--- config.mk ---
export PLATFORM = asap7
export DESIGN_NAME = sample_packer
export DESIGN_NICKNAME = d
export VERILOG_FILES = /design/src/rtl/sample_packer.sv
export SDC_FILE = /design/constraint.sdc
export NUM_CORES = 1
export LEC_CHECK = 0
export BUFFER_PORTS_ARGS = -buffer_cell BUFx2_ASAP7_75t_R
export CAP_MARGIN = 20
export CORE_MARGIN = 1
export CORE_UTILIZATION = 45
export CORNER = WC
export CTS_BUF_LIST = BUFx4_ASAP7_75t_R
export CTS_CLUSTER_DIAMETER = 30
export DETAILED_ROUTE_END_ITERATION = 8
export GPL_TIMING_DRIVEN = 0
export PLACE_DENSITY = 0.7
export RECOVER_POWER = 25
export SYNTH_ARGS = -nofsm -noshare
export SYNTH_HDL_FRONTEND = slang
export SYNTH_SLANG_ARGS = --single-unit
--- constraint.sdc ---
# times in ps, capacitances in fF
create_clock -name i_clk -period 941 [get_ports i_clk]
set_input_delay 94.1 -clock i_clk [delete_from_list [all_inputs] [get_ports i_clk]]
set_output_delay 94.1 -clock i_clk [all_outputs]
set_load 1 [all_outputs]
--- src/rtl/sample_packer.sv ---
// Sample FIFO plus byte serializer: buffers 32-bit {timestamp, channels} words and
// streams each one out as four little-endian bytes on a valid/ready interface.
module sample_packer #(
    parameter int DEPTH_LOG2 = 4
) (
    input  logic                  i_clk,
    input  logic                  i_reset,
    input  logic                  i_save,
    input  logic [31:0]           i_data,
    input  logic                  i_run,
    output logic [7:0]            o_byte,
    output logic                  o_valid,
    input  logic                  i_ready,
    output logic [DEPTH_LOG2:0]   o_level,
    output logic                  o_empty,
    output logic                  o_full,
    output logic                  o_overflow
);

    localparam int DEPTH = 1 << DEPTH_LOG2;
    localparam logic [DEPTH_LOG2:0]   LEVEL_FULL = (DEPTH_LOG2 + 1)'(DEPTH);
    localparam logic [DEPTH_LOG2:0]   LEVEL_ONE  = (DEPTH_LOG2 + 1)'(1);
    localparam logic [DEPTH_LOG2-1:0] PTR_ONE    = DEPTH_LOG2'(1);

    typedef enum logic {
        IDLE = 1'b0,
        SEND = 1'b1
    } state_t;

    logic [31:0]           mem [DEPTH];
    logic [DEPTH_LOG2-1:0] wr_ptr;
    logic [DEPTH_LOG2-1:0] rd_ptr;
    logic [DEPTH_LOG2:0]   level;

    state_t      state;
    state_t      state_nxt;
    logic [1:0]  idx;
    logic [1:0]  idx_nxt;
    logic [31:0] word;
    logic        load;
    logic        push;
    logic        drop;
    logic        run_p1;
    logic        run_rise;

    assign o_level  = level;
    assign o_empty  = (level == '0);
    assign o_full   = (level == LEVEL_FULL);
    assign o_byte   = word[{idx, 3'b000} +: 8];

    // A full FIFO still accepts a word when the serializer frees a slot on the same edge.
    assign push     = i_save && (!o_full || load);
    assign drop     = i_save && !push;
    assign run_rise = i_run && !run_p1;

    always_comb begin
        state_nxt = state;
        idx_nxt   = idx;
        load      = 1'b0;
        o_valid   = 1'b0;
        case (state)
            IDLE: begin
                if (!o_empty) begin
                    load      = 1'b1;
                    idx_nxt   = 2'd0;
                    state_nxt = SEND;
                end
            end
            SEND: begin
                o_valid = 1'b1;
                if (i_ready) begin
                    if (idx != 2'd3) begin
                        idx_nxt = idx + 2'd1;
                    end else if (!o_empty) begin
                        load    = 1'b1;
                        idx_nxt = 2'd0;
                    end else begin
                        idx_nxt   = 2'd0;
                        state_nxt = IDLE;
                    end
                end
            end
            default: begin
                state_nxt = IDLE;
                idx_nxt   = 2'd0;
            end
        endcase
    end

    always_ff @(posedge i_clk or posedge i_reset) begin
        if (i_reset) begin
            state <= IDLE;
            idx   <= 2'd0;
            word  <= '0;
        end else begin
            state <= state_nxt;
            idx   <= idx_nxt;
            if (load) begin
                word <= mem[rd_ptr];
            end
        end
    end

    // Storage array carries data only, so it has no reset.
    always_ff @(posedge i_clk) begin
        if (push) begin
            mem[wr_ptr] <= i_data;
        end
    end

    always_ff @(posedge i_clk or posedge i_reset) begin
        if (i_reset) begin
            wr_ptr <= '0;
            rd_ptr <= '0;
            level  <= '0;
        end else begin
            if (push) begin
                wr_ptr <= wr_ptr + PTR_ONE;
            end
            if (load) begin
                rd_ptr <= rd_ptr + PTR_ONE;
            end
            case ({push, load})
                2'b10:   level <= level + LEVEL_ONE;
                2'b01:   level <= level - LEVEL_ONE;
                default: level <= level;
            endcase
        end
    end

    // A drop on the same edge as a new capture start keeps the flag set.
    always_ff @(posedge i_clk or posedge i_reset) begin
        if (i_reset) begin
            run_p1     <= 1'b0;
            o_overflow <= 1'b0;
        end else begin
            run_p1 <= i_run;
            if (drop) begin
                o_overflow <= 1'b1;
            end else if (run_rise) begin
                o_overflow <= 1'b0;
            end
        end
    end

endmodule

==> results.cfg, run 1 <==
[setup_path]
worst-endpoint-required_ps = 1080
crit_path_start_kind = flop
critPathKind = reg2reg
path_delay_family = simple AND/OR/NAND/NOR gates
cp_common_cell = INVx1
crit_buf_inv = 3
end_kind = flop
crit_chain = AND4x1 > NAND2x1 > INVx1 > OR3x2 > INVx1 > FAx1 > INVx1 > OR5x1 > OA31x2 > XNOR2x2
r2r-start = o_level[2]
startpoint = o_level[2]
worstPathMaxFanout = 10
cpMaxStageDelayCell = DFFASRHQNx1
arrival_ps = 857
max_stage_delay_ps = 118

[floorplan]
die_h_um = 31.1
rows = 107
start_util_pct = 45.5
core-area_um2 = 839
dieArea_um2 = 969
die_w_um = 31.1
io_pins = 54

[place]
hpwl_um = 7750
gp_congestion = 0.639
placed_area_um2 = 396
dp_slack_ps = 328
portBuffers = 53
placed_cells = 3089

[clocking]
clockBufferDepth = 3
clk_latency_ps = 167
cts_root_buf = BUFx4
clock_sinks = 562
cts_tree = built
ctsResizeCount = 0
cts_inserted_buffers = 97
htree_levels = 3
clkTransAtPathRegs_ps = 28

[power]
switching_share_pct = 33.3
powerDensity_nw_per_um2 = 7330
cellInternalPower_mw = 2.01
power_frac_comb_pct = 45.4
ir_drop_uv = 2270
power_frac_seq_pct = 41.1
p_leak_nw = 4740
clkPwrFrac_pct = 13.5
p_switching_mw = 1.01
total_power_mw = 3.02

[sta]
hold_slack_ps = 14.4
tightest_slew_ps = 356
relSlewSlack_pct = -11.2
finalSetupViolCount = 0
finalWorstSetupSlack_ps = 223
finalCritPeriodShare_pct = 76.3
rsz0062_at_grt = false
period_needed_ps = 718
setup_tns_ps = 0
fmax_mhz = 1390
final_max_slew_viol_count = 26
final-hold-violation-count = 0
fin_worst_skew_ps = 14.5

[final_layout]
final_common_cell = DFFHQNx1
nets = 3024
design_area_um2 = 413
finish.utilization_pct = 49.2
diodes = 0
final_layout_size_suffix_gt1_share_pct = 46.2
fin_cells = 3312
area.growth.synth_to_final_pct = 8.08
final_cell_mix = DFFHQNx1, NAND2x1, OA21x2, BUFx2, AO21x1

[synth]
synth_area_leader_cell = DFFHQNx1
ys_seq_elements = 562
syn_area_um2 = 382
ys.flop_type = DFFHQNx1
synth.top_cell.area_share_pct = 39.1
yosysWarnings = 1
synthArstFlopShare_pct = 8.90
post_synth.cell_area_avg_um2 = 0.140
syn_inst = 2718
yosysSeqAreaShare_pct = 44.1
yosysUniqueCellTypes = 42
synth_area_leaders = DFFHQNx1, OA21x2, NAND2x1

[detailed_routing]
wirelength_um = 10400
drt_iter0_drc = 499
dr.pass1.iters = 4
viasPerCell = 8.32
avgRoutedWirePerCell_um = 3.15
drc = 0
vias = 27540
ant_nets = 0

[global_routing]
grt_pass1_wl_um = 14800
grt_max_degree = 27
grt_usage_pct = 12.6
grt_overflow = 0
grt_pass1_vias = 24101

[hold_path]
hold_path.class = in2reg
hold_start = i_data[25]

[flow_run]
cap_violations = 0

[status]
outcome = finished, violations left
violations = max-slew violations
## final timing paths
path | end | cells after the start | slack (ps)
setup / recovery | o_level[4] | 10 | 223
hold / removal | mem[13][25] | 3 | 14
setup reg to reg | o_level[4] | 10 | 223
hold reg to reg | mem[14][29] | 2 | 95
max in group asynchronous | word[1] | 6 | 598
min in group asynchronous | o_level[2] | 5 | 104
## logic make-up (layout without fill, tap and decap cells)
group	Yosys count	in the layout	share of synthesized area (%)
adders and majority gates	1	1	0.0535
AOI/OAI and AO/OA	957	957	27.0
xor gates and xnor gates	11	11	0.462
DFF	562	562	44.1
and+or+nand+nor	900	900	21.3
other	1	50	0.0115
buffers and inverters	286	563	7.07
## cell usage after synthesis (29+ instances only)
cell	n
NAND2x1	497
BUFx3	39
DFFASRHQNx1	50
NOR2x1	36
OA21x2	482
AO22x1	38
BUFx2	165
OR2x2	61
DFFHQNx1	512
AO21x1	241
AO221x1	36
OR4x1	46
OA211x2	62
AO21x2	29
AND2x2	209
## sequential cells by signal, summed over array words and instances, names as in the netlist
signal / count
mem: 512
word: 32
o_level: 5
rd_ptr: 4
wr_ptr: 4
idx: 2
o_overflow: 1
run_p1: 1
state: 1
## layer usage
layer,GRT usage [%],routed length [µm],up-vias
M6,0.129,17,4
M2,29.9,3800,15332
M4,3.93,1390,252
M5,2.67,304,16
M3,25.0,4910,2166
M1,-,-,9770
M7,0.144,14,-
## repair_timing
| item | CTS | global route |
|---|---|---|
| hold buffers | 38 | 28 |
| setup buffers | 0 | 0 |
| setup endpoints to repair | 0 | 0 |
| endpoints found under the hold margin | 218 | 119 |
## power groups by stage
stage / Combinational [mW] / Clock, mW / Sequential, mW
6_report: 1.37 / 0.409 / 1.24
5_1_grt: 1.42 / 0.429 / 1.26
4_1_cts: 1.36 / 0.407 / 1.24
3_5_place_dp: 1.35 / 0 / 1.26
3_3_place_gp: 1.34 / 0 / 1.25
2_1_floorplan: 1.14 / 0 / 1.23
## tightest hold or removal path: stages
cell	delay, ps
BUFx2	24
BUFx2	41
OA21x2	40
## layout make-up
type	instances	area [µm²]
Fill cell	4018	427
Multi-Input combinational cell	1869	186
Sequential cell	562	168
Buffer	255	22.6
Clock buffer	139	14.2
Timing Repair Buffer	120	8.75
Tap cell	268	7.81
Tie cell	50	2.19
Inverter	31	1.36
Clock inverter	18	1.11
No activity file was read; power rests on OpenSTA's default activity.
==> inputs of run 2 (changes only) <==
--- a/config.mk
+++ b/config.mk
@@ -5,6 +5,7 @@
 export SDC_FILE = /design/constraint.sdc
 export NUM_CORES = 1
 export LEC_CHECK = 0
+export ABC_AREA = 1
 export BUFFER_PORTS_ARGS = -buffer_cell BUFx2_ASAP7_75t_R
 export CAP_MARGIN = 20
 export CORE_MARGIN = 1
==> constraint.sdc (replaced) <==
# times in ps, capacitances in fF
create_clock -name i_clk -period 710 [get_ports i_clk]
set_input_delay 71 -clock i_clk [delete_from_list [all_inputs] [get_ports i_clk]]
set_output_delay 71 -clock i_clk [all_outputs]
set_load 1 [all_outputs]
==> results.cfg, run 2 <==
[synth]
synth_area_leader_cell = DFFHQNx1
synth_commonest_cells = OAI21x1, AO21x1, DFFHQNx1, INVx1, NOR2x1
synth_most_common_cell = OAI21x1
ys.flop_type = DFFHQNx1
syn_area_um2 = 408
post_synth.cell_area_avg_um2 = 0.128
yosysWarnings = 1
synth.top_cell.area_share_pct = 36.5
yosysUniqueCellTypes = 29
ys_seq_elements = 562
synth_area_leaders = DFFHQNx1, OAI21x1, AO21x1
synthArstFlopShare_pct = 8.90
yosysSeqAreaShare_pct = 41.2
syn_inst = 3187

[floorplan]
die_w_um = 32.1
die_h_um = 32.1
dieArea_um2 = 1030
rows = 111
start_util_pct = 45.3
core-area_um2 = 901
io_pins = 54

[setup_path]
worst-endpoint-required_ps = 639
crit_end = o_byte[6]
end_kind = output port
worstPathMaxFanout = 10
r2r_end = mem[4][28]
startpoint = idx[0]
crit_path_start_kind = flop
rrSetupSlack_ps = 63
arrival_ps = 577
critPathKind = reg2out
ff2ff_path_depth = 8
r2r-start = o_level[2]

[sta]
final-hold-violation-count = 0
finalCritPeriodShare_pct = 91.3
period_needed_ps = 648
rsz0062_at_grt = false
setup_tns_ps = 0
fin_worst_skew_ps = 16.5
hold_slack_ps = 12.1
finalSetupViolCount = 0
final_max_slew_viol_count = 0
relSlewSlack_pct = 37.1
fmax_mhz = 1540
tightest_slew_ps = 201

[detailed_routing]
avgRoutedWirePerCell_um = 2.82
wl_m3_um = 5200
ant_nets = 0
drc = 0
m4_length_um = 1280
wirelength_um = 10700
drt-m2-wl_um = 3980
drt_iter0_drc = 473
vias = 29733
viasPerCell = 7.85
dr.pass1.iters = 4

[final_layout]
nets = 3482
area.growth.synth_to_final_pct = 8.27
multi_input_area_um2 = 200
diodes = 0
regMostFlops = mem
final_cell_mix = OAI21x1, AO21x1, DFFHQNx1, INVx1, NOR2x1
final_common_cell = OAI21x1
seq_area_um2 = 168
fin_cells = 3789
largest_reg_flops = 512
final_layout_size_suffix_gt1_share_pct = 17.5
fill_cells = 4760

[place]
portBuffers = 21
gp_congestion = 0.594
hpwl_um = 7790
placed_cells = 3536

[global_routing]
grt_max_degree = 28
grt_pass1_wl_um = 15400
grt_overflow = 0
grt_pass1_vias = 25541
grt_usage_pct = 12.2

[clocking]
ctsResizeCount = 0
cts_tree = built
cts_setup_buffers = 0
cts_inserted_buffers = 99
clockBufferDepth = 3
clock_sinks = 562
cts_root_buf = BUFx4
clkTransAtPathRegs_ps = 27
htree_levels = 3
clk_latency_ps = 173

[flow_run]
cap_violations = 0

[power]
powerDensity_nw_per_um2 = 9920
ir_drop_uv = 2870
total_power_mw = 4.39
p_leak_nw = 4670

[hold_path]
hold_path.class = in2reg

[status]
outcome = complete, no violations
==> run 2: cell types whose count changed after synthesis, moves of 46 or more <==
cell / before / now
AND2x2: 209 / 36
AOI21x1: 3 / 192
AO21x1: 241 / 577
NOR2x1: 36 / 304
BUFx3: 39 / 91
INVx1: 28 / 350
OR4x1: 46 / 0
OAI21x1: 7 / 579
OA21x2: 482 / 3
OR3x1: 9 / 72
OA211x2: 62 / 0
OR2x2: 61 / 0
NAND2x1: 497 / 158
==> run 2: area by class of cell <==
type,count,share of cell area [%]
multi-input combinational,1991,45.3
inverter,350,3.46
tap,278,1.83
clock inverter,16,0.241
clock buffer,152,3.51
sequential,562,38.0
timing repair buffer,107,1.76
buffer,283,5.34
tie,50,0.495
==> run 2: timing repair <==
item	4_1_cts	5_1_grt
hold buffers	78	7
endpoints found under the hold margin	313	32
endpoints found under the setup margin	0	0
==> run 2: routing by layer <==
layer | vias to the layer above | GRT usage, % | share of wire (%)
M7 | - | 0 | 0
M1 | 10955 | - | -
M5 | 2 | 1.95 | 2.1
M4 | 225 | 3.56 | 12
M3 | 1969 | 25.0 | 49
M6 | 0 | 0 | 0
M2 | 16582 | 29.1 | 37
==> run 2: logic make-up (layout without fill, tap and decap cells) <==
group / count (synthesis) / after routing / synth area share [%]
fa+ha+maj: 1 / 1 / 0.0500
xor+xnor: 11 / 11 / 0.432
other cells: 1 / 50 / 0.0107
flops: 562 / 562 / 41.2
buf+inv: 633 / 908 / 9.64
compound gates: 1370 / 1370 / 35.3
simple gates: 609 / 609 / 13.3
==> run 2: report_power, final <==
group          internal, mW  switching (mW)
sequential             1.42           0.215
clock                 0.302           0.272
combinational         0.884            1.29
total                  2.61            1.77
==> run 2: worst min path at each step <==
stage | depth (start not counted) | slack [ps] | start | end
after global placement | 1 | 81 | i_run | run_p1
final | 4 | 12 | i_data[5] | mem[5][5]
after CTS | 4 | 0.8 | i_data[4] | mem[6][4]
after global routing | 4 | 0.8 | i_data[12] | mem[4][12]
after detailed placement | 1 | 81 | i_run | run_p1
after floorplan | 0 | 52 | i_run | run_p1
==> run 2: stage by stage <==
step	cell area, µm²	util (%)	setup slack (ps)
4_1_cts	443	49.1	72.7
5_1_grt	442	49.1	34.3
3_3_place_gp	420	46.6	144
3_5_place_dp	421	46.7	141
6_report	442	49.1	61.9
2_1_floorplan	411	-	204
==> run 2: worst max-delay path, cell delays in order, from the launching register on <==
cell and delay [ps]:
DFFASRHQNx1 82, BUFx2 57, INVx1 64, BUFx2 72
AO21x1 53, NAND2x1 37, BUFx2 38
==> inputs of run 3 (changes only) <==
--- a/config.mk
+++ b/config.mk
@@ -15,7 +15,7 @@
 export CTS_CLUSTER_DIAMETER = 30
 export DETAILED_ROUTE_END_ITERATION = 8
 export GPL_TIMING_DRIVEN = 0
-export PLACE_DENSITY = 0.7
+export PLACE_DENSITY = 0.67
 export RECOVER_POWER = 25
 export SYNTH_ARGS = -nofsm -noshare
 export SYNTH_HDL_FRONTEND = slang
==> results.cfg, run 3 (synthesized netlist as in run 2, its figures left out) <==
[status]
outcome = complete, no violations

[place]
portBuffers = 21
placed_cells = 3536
gp_congestion = 0.597
hpwl_um = 7860
dp_slack_ps = 137

[detailed_routing]
viasPerCell = 7.80
vias = 29583
drc = 0
avgRoutedWirePerCell_um = 2.85
ant_nets = 0
wirelength_um = 10800
drt_iter0_drc = 516
dr.pass1.iters = 4

[final_layout]
diodes = 0
final_cell_mix = OAI21x1, AO21x1, DFFHQNx1, INVx1, NOR2x1
largest_reg_flops = 512
area.growth.synth_to_final_pct = 8.23
fin_cells = 3793
final_common_cell = OAI21x1
nets = 3478
fill_cells = 4837
regMostFlops = mem
multi_input_area_um2 = 200
seq_area_um2 = 168
final_layout_size_suffix_gt1_share_pct = 17.6

[clocking]
cts_tree = built
clock_sinks = 562
clk_latency_ps = 169
clockBufferDepth = 3
ctsResizeCount = 0
cts_setup_buffers = 0
clkTransAtPathRegs_ps = 27
cts_root_buf = BUFx4
htree_levels = 3
cts_inserted_buffers = 101

[sta]
rsz0062_at_grt = false
relSlewSlack_pct = 35.6
finalSetupViolCount = 0
fmax_mhz = 1520
final_max_slew_viol_count = 0
tightest_slew_ps = 206
period_needed_ps = 659
setup_tns_ps = 0
final-hold-violation-count = 0
finalCritPeriodShare_pct = 92.8
finalWorstSetupSlack_ps = 51.2
fin_worst_skew_ps = 14.7

[setup_path]
arrival_ps = 588
crit_path_start_kind = flop
critPathKind = reg2out
worst-endpoint-required_ps = 639
worstPathMaxFanout = 10
ff2ff_path_depth = 8
end_kind = output port

[global_routing]
grt_pass1_wl_um = 15600
grt_usage_pct = 12.4
grt_pass1_vias = 25441
grt_max_degree = 29
grt_overflow = 0

[power]
power_frac_seq_pct = 37.2
ir_drop_uv = 2910
p_leak_nw = 4660
powerDensity_nw_per_um2 = 9940
power_frac_comb_pct = 49.5
clkPwrFrac_pct = 13.3
switching_share_pct = 40.6
cellInternalPower_mw = 2.61
p_switching_mw = 1.78

[flow_run]
cap_violations = 0

[floorplan]
die_w_um = 32.1
io_pins = 54
start_util_pct = 45.3
core-area_um2 = 901
die_h_um = 32.1
dieArea_um2 = 1030
rows = 111

[hold_path]
hold_path.class = in2reg
whs_path_depth = 4
[run 3: per-stage QoR]
stage	utilization, %	power, mW	hold slack [ps]	instance area, µm²
floorplan	-	3.46	52.1	411
global placement	46.6	3.80	81.2	420
detailed placement	46.7	3.81	81.4	421
CTS	49.2	4.38	3.54	443
global route	49.0	4.53	0.239	442
finish	49.0	4.39	13.4	442
[run 3: per-layer routing]
| metal | wire length [µm] | track usage, % |
|---|---|---|
| M2 | 4180 | 29.6 |
| M3 | 5260 | 25.4 |
| M4 | 1120 | 3.24 |
| M5 | 264 | 2.18 |
| M6 | 0 | 0 |
| M7 | 0 | 0 |
[run 3: cell type report]
class	instances	share of cell area, %
Sequential cell	562	38.1
Multi-Input combinational cell	1991	45.3
Buffer	283	5.31
Clock buffer	151	3.49
Inverter	350	3.46
Tap cell	278	1.83
Tie cell	50	0.495
Timing Repair Buffer	101	1.67
Clock inverter	27	0.383
[run 3: critical path, stage by stage (launching register included)]
cell and delay, ps:
DFFASRHQNx1 81, BUFx2 57, INVx1 64, BUFx2 72, AO21x1 57, NAND2x1 43, BUFx2 41
[run 3: path summary, 6_finish.rpt]
kind	slack (ps)	from	endpoint
setup / recovery	51	idx[0]	o_byte[6]
hold / removal	13	i_data[6]	mem[7][6]
setup reg to reg	65	o_level[2]	mem[1][5]
hold reg to reg	84	word[14]	word[14]
max in group asynchronous	563	i_reset	word[7]
min in group asynchronous	76	i_reset	o_level[4]
[run 3: power groups by stage]
| stage | Sequential (mW) | Clock (mW) | Combinational (mW) |
|---|---|---|---|
| final | 1.64 | 0.582 | 2.18 |
| after global placement | 1.66 | 0 | 2.13 |
| after global routing | 1.66 | 0.612 | 2.27 |
| after detailed placement | 1.66 | 0 | 2.15 |
| after floorplan | 1.64 | 0 | 1.82 |
| after CTS | 1.64 | 0.583 | 2.16 |
[run 3: timing repair]
| item | 4_1_cts | 5_1_grt |
|---|---|---|
| endpoints found under the hold margin | 313 | 5 |
| hold buffers | 77 | 2 |
| endpoints found under the setup margin | 0 | 0 |
